`src/rtl/payload_class_engine.sv`:
```
// Runtime-programmable literal/character-class matcher using a shift-and state vector.
// Optional per-position case folding is built when PAYLOAD_CLASS_NOCASE_EN is defined.
module payload_class_engine #(
  parameter int unsigned MAX_LEN  = 16,
  parameter bit          ANCHORED = 1'b0,
  parameter int unsigned OFF_W    = 16,
  parameter int unsigned CNT_W    = 8
) (
  input  logic                       clk,
  input  logic                       sod,
  input  logic                       en,
  input  logic [7:0]                 data_in,
  input  logic                       cfg_we,
  input  logic [$clog2(MAX_LEN)-1:0] cfg_addr,
  input  logic [7:0]                 cfg_lo,
  input  logic [7:0]                 cfg_hi,
  input  logic                       cfg_nocase,
  input  logic                       cfg_len_we,
  input  logic [$clog2(MAX_LEN):0]   cfg_len,
  output logic                       match,
  output logic                       match_pulse,
  output logic [OFF_W-1:0]           first_off,
  output logic [CNT_W-1:0]           match_cnt
);

  localparam int unsigned AW = $clog2(MAX_LEN);
  localparam int unsigned LW = AW + 1;
  localparam logic [LW-1:0] LEN_MAX = LW'(MAX_LEN);

  logic [7:0]         cls_lo [MAX_LEN];
  logic [7:0]         cls_hi [MAX_LEN];
  logic [LW-1:0]      len;
  logic [MAX_LEN-1:0] state;
  logic [OFF_W-1:0]   off;

  logic [7:0]         cmp_byte_c [MAX_LEN];
  logic [MAX_LEN-1:0] class_hit_c;
  logic [MAX_LEN-1:0] len_mask_c;
  logic [MAX_LEN-1:0] state_next_c;
  logic               start_c;
  logic               hit_c;

`ifdef PAYLOAD_CLASS_NOCASE_EN
  logic [MAX_LEN-1:0] nocase;
`else
  logic unused_nocase;
  assign unused_nocase = cfg_nocase;
`endif

  // Class table and length survive sod; only explicit writes change them.
  always_ff @(posedge clk) begin
    if (cfg_we && (32'(cfg_addr) < MAX_LEN)) begin
      cls_lo[cfg_addr] <= cfg_lo;
      cls_hi[cfg_addr] <= cfg_hi;
`ifdef PAYLOAD_CLASS_NOCASE_EN
      nocase[cfg_addr] <= cfg_nocase;
`endif
    end
    if (cfg_len_we) begin
      len <= (cfg_len > LEN_MAX) ? LEN_MAX : cfg_len;
    end
  end

  // Per-position class test, shift-and advance and hit detection at position len-1.
  always_comb begin
    class_hit_c  = '0;
    len_mask_c   = '0;
    state_next_c = '0;
    hit_c        = 1'b0;
    start_c      = ANCHORED ? (off == '0) : 1'b1;
    for (int i = 0; i < MAX_LEN; i++) begin
      cmp_byte_c[i] = data_in;
`ifdef PAYLOAD_CLASS_NOCASE_EN
      if (nocase[i] && (data_in >= 8'h41) && (data_in <= 8'h5A)) begin
        cmp_byte_c[i] = data_in | 8'h20;
      end
`endif
      class_hit_c[i] = (cmp_byte_c[i] >= cls_lo[i]) && (cmp_byte_c[i] <= cls_hi[i]);
      len_mask_c[i]  = LW'(i) < len;
    end
    state_next_c[0] = class_hit_c[0] & start_c & len_mask_c[0];
    for (int i = 1; i < MAX_LEN; i++) begin
      state_next_c[i] = state[i-1] & class_hit_c[i] & len_mask_c[i];
    end
    for (int i = 0; i < MAX_LEN; i++) begin
      if (LW'(i + 1) == len) begin
        hit_c = state_next_c[i];
      end
    end
  end

  // Match state, offset counter and result registers; all advance only on accepted bytes.
  always_ff @(posedge clk or posedge sod) begin
    if (sod) begin
      state       <= '0;
      off         <= '0;
      match       <= 1'b0;
      match_pulse <= 1'b0;
      first_off   <= '0;
      match_cnt   <= '0;
    end else begin
      match_pulse <= 1'b0;
      if (en) begin
        state       <= state_next_c;
        match_pulse <= hit_c;
        if (off != '1) begin
          off <= off + OFF_W'(1);
        end
        if (hit_c) begin
          match <= 1'b1;
          if (!match) begin
            first_off <= off;
          end
          if (match_cnt != '1) begin
            match_cnt <= match_cnt + CNT_W'(1);
          end
        end
      end
    end
  end

endmodule

```
`config.mk`:
```
export PLATFORM = ihp-sg13g2
export DESIGN_NAME = payload_class_engine
export DESIGN_NICKNAME = d
export VERILOG_FILES = /design/src/rtl/payload_class_engine.sv
export SDC_FILE = /design/constraint.sdc
export NUM_CORES = 1
export LEC_CHECK = 0
export ABC_AREA = 1
export BUFFER_PORTS_ARGS = -buffer_cell sg13g2_buf_2
export CAP_MARGIN = 20
export CORE_ASPECT_RATIO = 1.4
export CORE_MARGIN = 17
export CORE_UTILIZATION = 60
export CTS_CLUSTER_SIZE = 6
export DETAILED_ROUTE_END_ITERATION = 7
export MAX_ROUTING_LAYER = Metal4
export PLACE_DENSITY = 0.82
export SYNTH_ARGS = -nofsm -noshare
export SYNTH_HDL_FRONTEND = slang
export SYNTH_SLANG_ARGS = --single-unit
```
`constraint.sdc`:
```
create_clock -name clk -period 1.95 [get_ports clk]
set_input_delay 0.0975 -clock clk [delete_from_list [all_inputs] [get_ports clk]]
set_output_delay 0.0975 -clock clk [all_outputs]
set_load 0.1 [all_outputs]
```
==> impl_table.tex, run 1 <==
\begin{tabular}{lr}
\hline
Metric & Value \\
\hline
\multicolumn{2}{l}{\textbf{Drt}} \\
Vias per cell & 6.08 \\
Total number of vias & 16397 \\
DRT Pass-1 Iters & 5 \\
DRC violation count after routing & 0 \\
Final routed wirelength across all metal layers & 68700 um \\
DRT iter0 DRCs & 1288 \\
Number of nets with antenna violations after routing & 0 \\
Detailed-route wire length per cell & 25.5 um \\
\multicolumn{2}{l}{\textbf{Floorplanning}} \\
Die width & 230 um \\
Initial Utilization & 60.8\% \\
Tap cell count & 0 \\
Core area & 53300 um\^{}2 \\
Row count & 72 \\
Top Ports & 65 \\
Overall die area & 71200 um\^{}2 \\
Die span in y & 309 um \\
\multicolumn{2}{l}{\textbf{STA}} \\
Achievable frequency & 528 MHz \\
Clock skew & 0.00869 ns \\
Fin. max-slew vios & 0 \\
Hold violation total from the final report & 0 \\
Setup tns final & 0 ns \\
Setup Viol. Count Final & 0 \\
Final clock period utilization by the worst path & 97.2\% \\
Max transition margin & 78.4\% \\
Time the final worst path needs with I/O delays and setup & 1.90 ns \\
Transition time of the tightest slew-check pin & 0.542 ns \\
Worst setup margin & 0.0548 ns \\
Max-fanout violation count & 0 \\
\multicolumn{2}{l}{\textbf{Logic synthesis}} \\
Synthesized area per cell & 14.7 um\^{}2 \\
Synthesized flop and latch total & 318 \\
Total number of yosys warnings & 1 \\
Most frequent cells after synthesis & sg13g2\_nand2\_1, sg13g2\_dfrbpq\_1, sg13g2\_o21ai\_1, sg13g2\_inv\_1, sg13g2\_nor2\_1 \\
Sequential share of the synthesized area & 48.1\% \\
Most used flip-flop cell after synthesis & sg13g2\_dfrbpq\_1 \\
Instance count of the mapped netlist & 2210 \\
Dominant cells by area after synthesis & sg13g2\_dfrbpq\_1, sg13g2\_nand2\_1, sg13g2\_o21ai\_1 \\
Most common cell in the synthesized netlist & sg13g2\_nand2\_1 \\
Share of the synthesized area in the top cell type & 48.1\% \\
Yosys cell types & 36 \\
Cell area after technology mapping & 32400 um\^{}2 \\
Cell accounting for the most synthesized area & sg13g2\_dfrbpq\_1 \\
\multicolumn{2}{l}{\textbf{Clock tree}} \\
Root Driver & sg13g2\_buf\_8 \\
Clock tree from TritonCTS & done \\
CTS clock-pin slew for the worst setup and hold paths & 0.02 ns \\
CTS buffer count & 62 \\
Sink count of the clock tree & 318 \\
CTS H-tree lvls & 3 \\
Number of buffers between clock root and the deepest sink & 3 \\
Clock insertion delay at the later pin of the skew report & 0.34 ns \\
\multicolumn{2}{l}{\textbf{Critical path}} \\
Top delay family on crit path & simple AND/OR/NAND/NOR gates \\
Most frequent CP cell & sg13g2\_nand2\_2 \\
Chain of cells forming the critical path & inv\_2 > nor2\_2 > nand4\_1 > nand3\_1 > a21oi\_2 > nand3\_1 > nand2\_2 > nor2\_2 > nor2b\_2 > nand2\_2 > nand3\_1 > buf\_2 > buf\_4 > nand2\_2 > nand2\_2 \\
CP Data Arrival Time & 2.11 ns \\
Count of buffer and inverter cells on the critical path & 3 \\
Max incr delay on CP & 0.24 ns \\
Crit start category & flip-flop \\
Largest fanout on the critical path & 8 \\
Worst Setup Path Type & reg -> reg \\
Req. time, crit path & 2.16 ns \\
CP max stage cell & sg13g2\_dfrbpq\_1 \\
Kind of end point of the critical path & flip-flop \\
\multicolumn{2}{l}{\textbf{Job}} \\
Reported max-cap violation count & 0 \\
\multicolumn{2}{l}{\textbf{Global route}} \\
Total track usage & 17.4\% \\
Number of antenna violations at the first check in global routing & 0 \\
Global-route wire length before repair & 106000 um \\
Largest net degree at the start of global routing & 9 \\
Number of global-route vias before repair & 15631 \\
Overflow left after global routing & 0 \\
\multicolumn{2}{l}{\textbf{Place}} \\
DP HPWL & 51100 um \\
Post-Place Worst Slack & -0.00476 ns \\
Last weighted congestion value of the routability-driven placer & 0.564 \\
Total of buffers placed on input and output ports & 63 \\
\multicolumn{2}{l}{\textbf{Pwr}} \\
Combinational fraction of design power & 13.1\% \\
Net Sw Power & 4320 uW \\
Leak pwr & 1.24 uW \\
Clock share of power & 32.6\% \\
Pint & 15900 uW \\
Register share of total power & 54.4\% \\
Switching part of the total & 21.3\% \\
Maximum vdd ir drop & 20.8 mV \\
Power density of the placed cells & 534 nW/um\^{}2 \\
\multicolumn{2}{l}{\textbf{Layout}} \\
Post-route core utilization & 71.0\% \\
NumNets Final & 2735 \\
Signed area change from the synthesized netlist to the final layout & 16.9\% \\
Number of fill cells in the layout & 2392 \\
Antenna fix cells & 0 \\
Ratio of cells with drive above 1 in the final layout & 12.0\% \\
\multicolumn{2}{l}{\textbf{Min path}} \\
Min-Delay Path Class & in -> reg \\
\multicolumn{2}{l}{\textbf{Outcome}} \\
Status & complete, no violations \\
\hline
\end{tabular}
## repair_timing
item / CTS / global route
endpoints found under the hold margin: 34 / 0
hold buffers: 32 / 0
gates resized for setup: 0 / 8
setup buffers: 0 / 5
endpoints found under the setup margin: 0 / 23
## stage by stage
stage	instances	total power [uW]	area [um^2]	hold slack, ns
after floorplan	2470	12900	34300	0.197
after global placement	2595	13300	34500	0.273
after detailed placement	2595	13500	34500	0.278
after CTS	2692	20100	37800	0.0548
after global routing	2697	20800	37900	0.0808
final	2697	20200	37900	0.0926
## worst register-to-register path: stages, from the launching register on
cell and delay [ns]:
sg13g2_dfrbpq_1 0.24, sg13g2_inv_2 0.12, sg13g2_nor2_2 0.10, sg13g2_nand4_1 0.21, sg13g2_nand3_1 0.17, sg13g2_a21oi_2 0.10
sg13g2_nand3_1 0.08, sg13g2_nand2_2 0.07, sg13g2_nor2_2 0.06, sg13g2_nor2b_2 0.10, sg13g2_nand2_2 0.11, sg13g2_nand3_1 0.09
sg13g2_buf_2 0.10, sg13g2_buf_4 0.13, sg13g2_nand2_2 0.06, sg13g2_nand2_2 0.03
## power groups by stage
stage               sequential (uW)  combinational [uW]  clock (uW)
finish                        11000                2640        6580
global route                  11100                2950        6810
CTS                           11000                2580        6580
detailed placement            11000                2490           0
global placement              11000                2360           0
floorplan                     10900                2000           0
## cell usage in the layout (no fill, tap or decap), types with 3 or more instances in the layout
master,synthesis,final
sg13g2_a21oi_1,70,69
sg13g2_a21oi_2,13,14
sg13g2_a22oi_1,111,111
sg13g2_and2_1,5,5
sg13g2_buf_1,102,178
sg13g2_buf_16,17,56
sg13g2_buf_2,14,90
sg13g2_buf_4,8,16
sg13g2_buf_8,29,25
sg13g2_dfrbpq_1,318,316
sg13g2_dlygate4sd3_1,0,32
sg13g2_inv_1,197,197
sg13g2_inv_2,4,4
sg13g2_inv_4,3,3
sg13g2_inv_8,5,5
sg13g2_nand2_1,599,597
sg13g2_nand2_2,75,77
sg13g2_nand2b_1,44,44
sg13g2_nand3_1,37,37
sg13g2_nand3b_1,3,3
sg13g2_nand4_1,30,30
sg13g2_nor2_1,138,136
sg13g2_nor2_2,17,19
sg13g2_nor2b_1,22,22
sg13g2_nor2b_2,3,3
sg13g2_nor3_1,19,18
sg13g2_nor3_2,5,6
sg13g2_nor4_1,5,5
sg13g2_o21ai_1,281,281
sg13g2_or2_1,6,6
sg13g2_tiehi,1,261
sg13g2_xnor2_1,12,12
sg13g2_xor2_1,10,10
## metal layers
metal / wire (um) / up-vias / global-route usage (%)
Metal1: - / 8085 / -
Metal3: 26700 / 751 / 17.3
Metal5: 0 / - / -
Metal4: 5200 / 0 / 0.570
Metal2: 36800 / 7561 / 34.4
## worst paths after layout
path / from / endpoint / slack, ns / cells after the start
hold reg to reg: first_off[6] / first_off[6] / 0.28 / 2
setup / recovery: len[1] / first_off[5] / 0.05 / 15
hold / removal: cfg_addr[2] / cls_lo[3][0] / 0.09 / 4
setup reg to reg: len[1] / first_off[5] / 0.05 / 15
max in group asynchronous: sod / off[0] / 0.95 / 6
min in group asynchronous: sod / match_cnt[7] / 0.43 / 3
## flip-flops by register name, summed over array words and instances (netlist names)
name and cells:
match 1, cls_lo 128, match_cnt 8, len 5, off 16, state 15
cls_hi 128, first_off 16, match_pulse 1
## final cells by class
class	count	area, um^2	area share (%)
sequential	318	15600	41.2
inverter	211	1290	3.42
clock buffer	65	2750	7.27
tie	261	1890	5.00
timing repair buffer	332	3240	8.56
multi-input combinational	1510	13100	34.6
## cell families (layout without fill, tap and decap cells)
group | count (synthesis) | count (layout) | synth area share [%]
other | 1 | 261 | 0.0224
buffers and inverters | 381 | 608 | 11.5
DFF | 318 | 318 | 48.1
xor gates and xnor gates | 22 | 22 | 0.986
AOI/OAI and AO/OA | 477 | 477 | 14.2
and+or+nand+nor | 1011 | 1011 | 25.1
Power figures use the tool's default switching activity.
==> run 2: changes to the inputs <==
==> constraint.sdc (replaced) <==
create_clock -name clk -period 2.4 [get_ports clk]
set_input_delay 0.12 -clock clk [delete_from_list [all_inputs] [get_ports clk]]
set_output_delay 0.12 -clock clk [all_outputs]
set_load 0.1 [all_outputs]
==> impl_table.tex, run 2 (synthesis gave the netlist of run 1 again) <==
\begin{tabular}{lr}
\hline
Metric & Value \\
\hline
\multicolumn{2}{l}{\textbf{Outcome}} \\
Status & complete, no violations \\
\multicolumn{2}{l}{\textbf{Floorplanning}} \\
Die span in y & 309 um (unchanged) \\
Top Ports & 65 (unchanged) \\
Tap cell count & 0 (unchanged) \\
Overall die area & 71200 um\^{}2 (unchanged) \\
Row count & 72 (unchanged) \\
Core area & 53300 um\^{}2 (unchanged) \\
Initial Utilization & 60.8\% (unchanged) \\
Die width & 230 um (unchanged) \\
\multicolumn{2}{l}{\textbf{STA}} \\
Hold violation total from the final report & 0 (unchanged) \\
Time the final worst path needs with I/O delays and setup & 2.14 ns (+0.247 ns) \\
Setup tns final & 0 ns (unchanged) \\
Achievable frequency & 467 MHz (-12\%) \\
Transition time of the tightest slew-check pin & 0.633 ns (+0.0909 ns) \\
Max-fanout violation count & 0 (unchanged) \\
Setup Viol. Count Final & 0 (unchanged) \\
Final clock period utilization by the worst path & 89.2\% (-7.9 points) \\
Fin. max-slew vios & 0 (unchanged) \\
RSZ-0062 raised after global routing & false \\
Max transition margin & 74.8\% (-3.6 points) \\
Clock skew & 0.00904 ns (+0.000351 ns) \\
\multicolumn{2}{l}{\textbf{Pwr}} \\
Pint & 12900 uW (-19\%) \\
Power density of the placed cells & 440 nW/um\^{}2 (-18\%) \\
Switching part of the total & 21.0\% (-0.31 points) \\
Combinational fraction of design power & 12.7\% (-0.4 points) \\
Leak pwr & 1.27 uW (+2.3\%) \\
Register share of total power & 54.7\% (+0.3 points) \\
Maximum vdd ir drop & 9.30 mV (-55\%) \\
Net Sw Power & 3430 uW (-21\%) \\
Clock share of power & 32.6\% (about the same) \\
\multicolumn{2}{l}{\textbf{Drt}} \\
DRT iter0 DRCs & 1141 (-11\%) \\
Number of nets with antenna violations after routing & 0 (unchanged) \\
Final routed wirelength across all metal layers & 64900 um (-5.4\%) \\
Vias per cell & 5.97 (-1.9\%) \\
DRC violation count after routing & 0 (unchanged) \\
DRT Pass-1 Iters & 5 (unchanged) \\
Total number of vias & 15823 (-3.5\%) \\
Detailed-route wire length per cell & 24.5 um (-3.8\%) \\
\multicolumn{2}{l}{\textbf{Global route}} \\
Overflow left after global routing & 0 (unchanged) \\
Global-route wire length before repair & 101000 um (-4.9\%) \\
Number of global-route vias before repair & 15355 (-1.8\%) \\
Largest net degree at the start of global routing & 9 (unchanged) \\
Number of antenna violations at the first check in global routing & 0 (unchanged) \\
Total track usage & 16.5\% (-0.98 points) \\
\multicolumn{2}{l}{\textbf{Clock tree}} \\
Number of setup buffers added after CTS & 0 (unchanged) \\
CTS H-tree lvls & 3 (unchanged) \\
CTS clock-pin slew for the worst setup and hold paths & 0.02 ns (about the same) \\
CTS buffer count & 62 (unchanged) \\
Root Driver & sg13g2\_buf\_8 \\
Sink count of the clock tree & 318 (unchanged) \\
Clock tree from TritonCTS & done \\
Clock insertion delay at the later pin of the skew report & 0.34 ns (about the same) \\
Number of buffers between clock root and the deepest sink & 3 (unchanged) \\
\multicolumn{2}{l}{\textbf{Layout}} \\
Post-route core utilization & 69.6\% (-1.4 points) \\
Antenna fix cells & 0 (unchanged) \\
Ratio of cells with drive above 1 in the final layout & 10.4\% (-1.6 points) \\
NumNets Final & 2690 (-1.6\%) \\
Most used cells in the layout excluding fill and tap cells & sg13g2\_nand2\_1, sg13g2\_dfrbpq\_1, sg13g2\_o21ai\_1, sg13g2\_tiehi, sg13g2\_inv\_1 \\
Registers with the most flip-flops & cls\_hi: 128 flops, cls\_lo: 128 flops \\
Commonest non-fill, non-tap cell in the layout & sg13g2\_nand2\_1 \\
Final non-filler cell total & 2652 (-1.7\%) \\
Signed area change from the synthesized netlist to the final layout & 14.5\% \\
\multicolumn{2}{l}{\textbf{Critical path}} \\
Top delay family on crit path & simple AND/OR/NAND/NOR gates \\
Chain of cells forming the critical path & inv\_4 > nand2\_2 > nor2\_2 > inv\_2 > nor2\_1 > nor2\_1 > nand4\_1 > a21oi\_2 > nand2\_2 > nor2\_2 > nor2\_2 > nand2\_2 > nor2\_2 > nand2\_2 > buf\_1 > nand3\_1 > nand2\_1 > nand2\_1 \\
Req. time, crit path & 2.61 ns (+0.45 ns) \\
Worst Setup Path Type & reg -> reg \\
Largest fanout on the critical path & 8 (unchanged) \\
Max incr delay on CP & 0.29 ns (+0.05 ns) \\
Count of buffer and inverter cells on the critical path & 3 (unchanged) \\
CP Data Arrival Time & 2.35 ns (+0.24 ns) \\
CP max stage cell & sg13g2\_nand3\_1 \\
Crit start category & flip-flop \\
Kind of end point of the critical path & flip-flop \\
R2r setup slk & 0.26 ns (+0.20 ns) \\
\multicolumn{2}{l}{\textbf{Place}} \\
Total placed cells including tap cells & 2560 (-1.3\%) \\
Last weighted congestion value of the routability-driven placer & 0.564 (about the same) \\
DP HPWL & 49500 um (-3.3\%) \\
Total of buffers placed on input and output ports & 63 (unchanged) \\
\multicolumn{2}{l}{\textbf{Min path}} \\
Min-Delay Path Class & in -> reg \\
\multicolumn{2}{l}{\textbf{Job}} \\
Reported max-cap violation count & 0 (unchanged) \\
\hline
\end{tabular}
==> run 2: changes by cell type in the layout (fill, tap and decap cells not counted), sizes merged <==
cell and delta:
dlygate4sd3 -5, buf -40
==> run 2: layout make-up <==
type / count / area (um^2)
clock buffer: 65 / 2750
fill: 2467 / 16200
inverter: 211 / 1290
multi-input combinational: 1510 / 13100
sequential: 318 / 15600
tie: 261 / 1890
timing repair buffer: 287 / 2500
==> run 2: what timing repair did <==
item                                    in CTS  in global routing
endpoints found under the setup margin       0                  0
hold buffers                                27                  0
endpoints found under the hold margin       24                  0
resized for setup                            0                  0
==> run 2: path summary, 6_finish.rpt <==
check,startpoint,end,depth (start not counted)
setup / recovery,len[4],match_cnt[4],18
hold / removal,cfg_hi[6],cls_hi[10][6],3
setup reg to reg,len[4],match_cnt[4],18
hold reg to reg,first_off[2],first_off[2],2
max in group asynchronous,sod,off[0],5
min in group asynchronous,sod,match_cnt[4],2
==> run 2: power by group through the flow <==
stage	clock network, uW	registers, uW	logic [uW]
floorplan	0	8830	1620
global placement	0	8920	1880
detailed placement	0	8950	1970
CTS	5330	8910	2030
global route	5520	9000	2310
finish	5320	8920	2060
==> run 2: through the flow <==
stage | power (uW) | hold slack, ns | instance area, um^2 | setup WS (ns)
after floorplan | 10500 | 0.219 | 34300 | 0.729
after global placement | 10800 | 0.275 | 33900 | 0.223
after detailed placement | 10900 | 0.278 | 33900 | 0.144
after CTS | 16300 | 0.00736 | 37100 | 0.310
after global routing | 16800 | 0.00239 | 37100 | 0.0634
final | 16300 | 0.0414 | 37100 | 0.258
==> run 2: metal layers <==
metal | up-vias | track usage [%] | wire length [um]
Metal1 | 7994 | - | -
Metal2 | 7186 | 31.6 | 34700
Metal3 | 643 | 16.6 | 25300
Metal4 | 0 | 1.15 | 4930
Metal5 | - | - | 0
==> run 2: worst min-delay path: stages <==
cell	delay, ns
sg13g2_buf_2	0.11
sg13g2_nand2_1	0.06
sg13g2_o21ai_1	0.05
==> run 3: changes to the inputs <==
--- a/config.mk
+++ b/config.mk
@@ -6,7 +6,7 @@
 export NUM_CORES = 1
 export LEC_CHECK = 0
 export ABC_AREA = 1
-export BUFFER_PORTS_ARGS = -buffer_cell sg13g2_buf_2
+export BUFFER_PORTS_ARGS = -buffer_cell sg13g2_buf_4
 export CAP_MARGIN = 20
 export CORE_ASPECT_RATIO = 1.4
 export CORE_MARGIN = 17
@@ -15,6 +15,8 @@
 export DETAILED_ROUTE_END_ITERATION = 7
 export MAX_ROUTING_LAYER = Metal4
 export PLACE_DENSITY = 0.82
+export SETUP_SLACK_MARGIN = 0.2
+export SLEW_MARGIN = 20
 export SYNTH_ARGS = -nofsm -noshare
 export SYNTH_HDL_FRONTEND = slang
 export SYNTH_SLANG_ARGS = --single-unit
==> impl_table.tex, run 3 (synthesis gave the netlist of run 1 again) <==
\begin{tabular}{lr}
\hline
Metric & Value \\
\hline
\multicolumn{2}{l}{\textbf{Outcome}} \\
Status & complete, no violations \\
\multicolumn{2}{l}{\textbf{STA}} \\
Time the final worst path needs with I/O delays and setup & 2.06 ns (-0.0826 ns) \\
Setup tns final & 0 ns (unchanged) \\
Transition time of the tightest slew-check pin & 0.619 ns (-0.0134 ns) \\
Hold violation total from the final report & 0 (unchanged) \\
Final clock period utilization by the worst path & 85.8\% (-3.4 points) \\
Fin. max-slew vios & 0 (unchanged) \\
Achievable frequency & 486 MHz (+4.0\%) \\
Setup Viol. Count Final & 0 (unchanged) \\
Clock skew & 0.0200 ns (+0.0109 ns) \\
Max-fanout violation count & 0 (unchanged) \\
Max transition margin & 75.3\% (+0.54 points) \\
RSZ-0062 raised after global routing & false \\
\multicolumn{2}{l}{\textbf{Floorplanning}} \\
Initial Utilization & 60.8\% (unchanged) \\
Row count & 72 (unchanged) \\
Top Ports & 65 (unchanged) \\
Overall die area & 71200 um\^{}2 (unchanged) \\
Tap cell count & 0 (unchanged) \\
Die width & 230 um (unchanged) \\
Die span in y & 309 um (unchanged) \\
Core area & 53300 um\^{}2 (unchanged) \\
\multicolumn{2}{l}{\textbf{Global route}} \\
Largest net degree at the start of global routing & 9 (unchanged) \\
Overflow left after global routing & 0 (unchanged) \\
Number of antenna violations at the first check in global routing & 0 (unchanged) \\
Number of global-route vias before repair & 15046 (-2.0\%) \\
Total track usage & 16.9\% (+0.49 points) \\
Global-route wire length before repair & 103000 um (+2.1\%) \\
\multicolumn{2}{l}{\textbf{Drt}} \\
Amount of wire on Metal3 after detailed routing & 25800 um (+2.0\%) \\
Detailed-route wire length per cell & 25.4 um (+3.7\%) \\
Metal4 wire len & 5940 um (+21\%) \\
DRT iter0 DRCs & 1305 (+14\%) \\
Metal2 wire length & 35600 um (+2.6\%) \\
Number of nets with antenna violations after routing & 0 (unchanged) \\
DRT Pass-1 Iters & 6 (+1) \\
Final routed wirelength across all metal layers & 67300 um (+3.7\%) \\
Vias per cell & 6.08 (+1.9\%) \\
Total number of vias & 16120 (+1.9\%) \\
DRC violation count after routing & 0 (unchanged) \\
Top routing layer in use & Metal4 \\
\multicolumn{2}{l}{\textbf{Clock tree}} \\
Root Driver & sg13g2\_buf\_8 \\
CTS buffer count & 62 (unchanged) \\
Clock tree from TritonCTS & done \\
Number of buffers between clock root and the deepest sink & 3 (unchanged) \\
Sink count of the clock tree & 318 (unchanged) \\
Clock insertion delay at the later pin of the skew report & 0.34 ns (about the same) \\
CTS H-tree lvls & 3 (unchanged) \\
CTS clock-pin slew for the worst setup and hold paths & 0.02 ns (about the same) \\
\multicolumn{2}{l}{\textbf{Place}} \\
Post-placement cell area & 34200 um\^{}2 (+1.0\%) \\
Total of buffers placed on input and output ports & 63 (unchanged) \\
Last weighted congestion value of the routability-driven placer & 0.563 (-0.14\%) \\
DP HPWL & 51200 um (+3.5\%) \\
\multicolumn{2}{l}{\textbf{Pwr}} \\
Total power of the final layout & 16400 uW (+0.50\%) \\
Maximum vdd ir drop & 11.6 mV (+25\%) \\
Power density of the placed cells & 438 nW/um\^{}2 (-0.48\%) \\
Leak pwr & 1.25 uW (-1.2\%) \\
\multicolumn{2}{l}{\textbf{Critical path}} \\
Crit start category & flip-flop \\
Req. time, crit path & 2.61 ns (about the same) \\
Largest fanout on the critical path & 8 (unchanged) \\
Kind of end point of the critical path & flip-flop \\
CP Data Arrival Time & 2.27 ns (-0.08 ns) \\
Worst Setup Path Type & reg -> reg \\
\multicolumn{2}{l}{\textbf{Layout}} \\
Final Cell Area & 37500 um\^{}2 (+0.99\%) \\
Signed area change from the synthesized netlist to the final layout & 15.6\% \\
Registers with the most flip-flops & cls\_hi: 128 flops, cls\_lo: 128 flops \\
NumNets Final & 2690 (unchanged) \\
Number of fill cells in the layout & 2448 (-0.77\%) \\
Antenna fix cells & 0 (unchanged) \\
Most used cells in the layout excluding fill and tap cells & sg13g2\_nand2\_1, sg13g2\_dfrbpq\_1, sg13g2\_o21ai\_1, sg13g2\_tiehi, sg13g2\_inv\_1 \\
Ratio of cells with drive above 1 in the final layout & 10.4\% (+0.038 points) \\
Commonest non-fill, non-tap cell in the layout & sg13g2\_nand2\_1 \\
\multicolumn{2}{l}{\textbf{Job}} \\
Reported max-cap violation count & 0 (unchanged) \\
\multicolumn{2}{l}{\textbf{Min path}} \\
Min-Delay Path Class & in -> reg \\
\hline
\end{tabular}
run 3: power breakdown:
group	total, uW	switching (uW)	internal (uW)
clock network	5360	1720	3630
logic	2100	1290	818
registers	8930	483	8440
total	16400	3490	12900
run 3: worst paths after layout:
kind,endpoint,depth (start not counted),from,slack [ns]
max in group asynchronous,state[11],5,sod,1.54
min in group asynchronous,match_cnt[4],2,sod,0.14
hold reg to reg,first_off[6],2,first_off[6],0.29
setup / recovery,match_cnt[0],19,len[4],0.34
setup reg to reg,match_cnt[0],19,len[4],0.34
hold / removal,cls_hi[0][0],4,cfg_addr[2],0.11
run 3: final cells by class:
class                      instances  area (um^2)  area share (%)
clock buffer                      65         2750            7.35
inverter                         211         1290            3.45
multi-input combinational       1510        13100            34.9
sequential                       318        15600            41.6
tie                              261         1890            5.06
timing repair buffer             287         2860            7.64
run 3: routing by layer:
metal   GRT usage, %  up-vias
Metal5             -        -
Metal4         0.788        0
Metal3          16.6      781
Metal2          33.6     7344
Metal1             -     7995
run 3: per-stage QoR:
stage               util [%]  worst slack (ns)  std cells  hold WS [ns]
floorplan                  -             0.729       2470         0.219
global placement        64.2             0.277       2559         0.278
detailed placement      64.2             0.199       2559         0.281
CTS                     70.2             0.306       2651        0.0693
global route            70.3             0.220       2652        0.0740
finish                  70.3             0.341       2652         0.113
run 3: critical path, cell delays in order (launching register included):
cell and delay (ns):
sg13g2_dfrbpq_1 0.23, sg13g2_inv_4 0.06, sg13g2_nand2_2 0.05, sg13g2_nor2_2 0.07, sg13g2_inv_2 0.06, sg13g2_nor2_1 0.06
sg13g2_nor2_1 0.15, sg13g2_nand4_1 0.23, sg13g2_a21oi_2 0.11, sg13g2_nand2_2 0.10, sg13g2_nor2_2 0.08, sg13g2_nor2_2 0.05
sg13g2_nand2_2 0.03, sg13g2_nor2_2 0.03, sg13g2_nand2_2 0.07, sg13g2_buf_1 0.18, sg13g2_nand3_1 0.15, sg13g2_buf_4 0.12
sg13g2_nand2_1 0.04, sg13g2_nand2_1 0.04
run 3: timing repair:
item	in CTS	in global routing
gates resized for setup	0	1
setup endpoints to repair	0	8
hold buffers	27	0
setup buffers	0	1
endpoints found under the hold margin	33	0
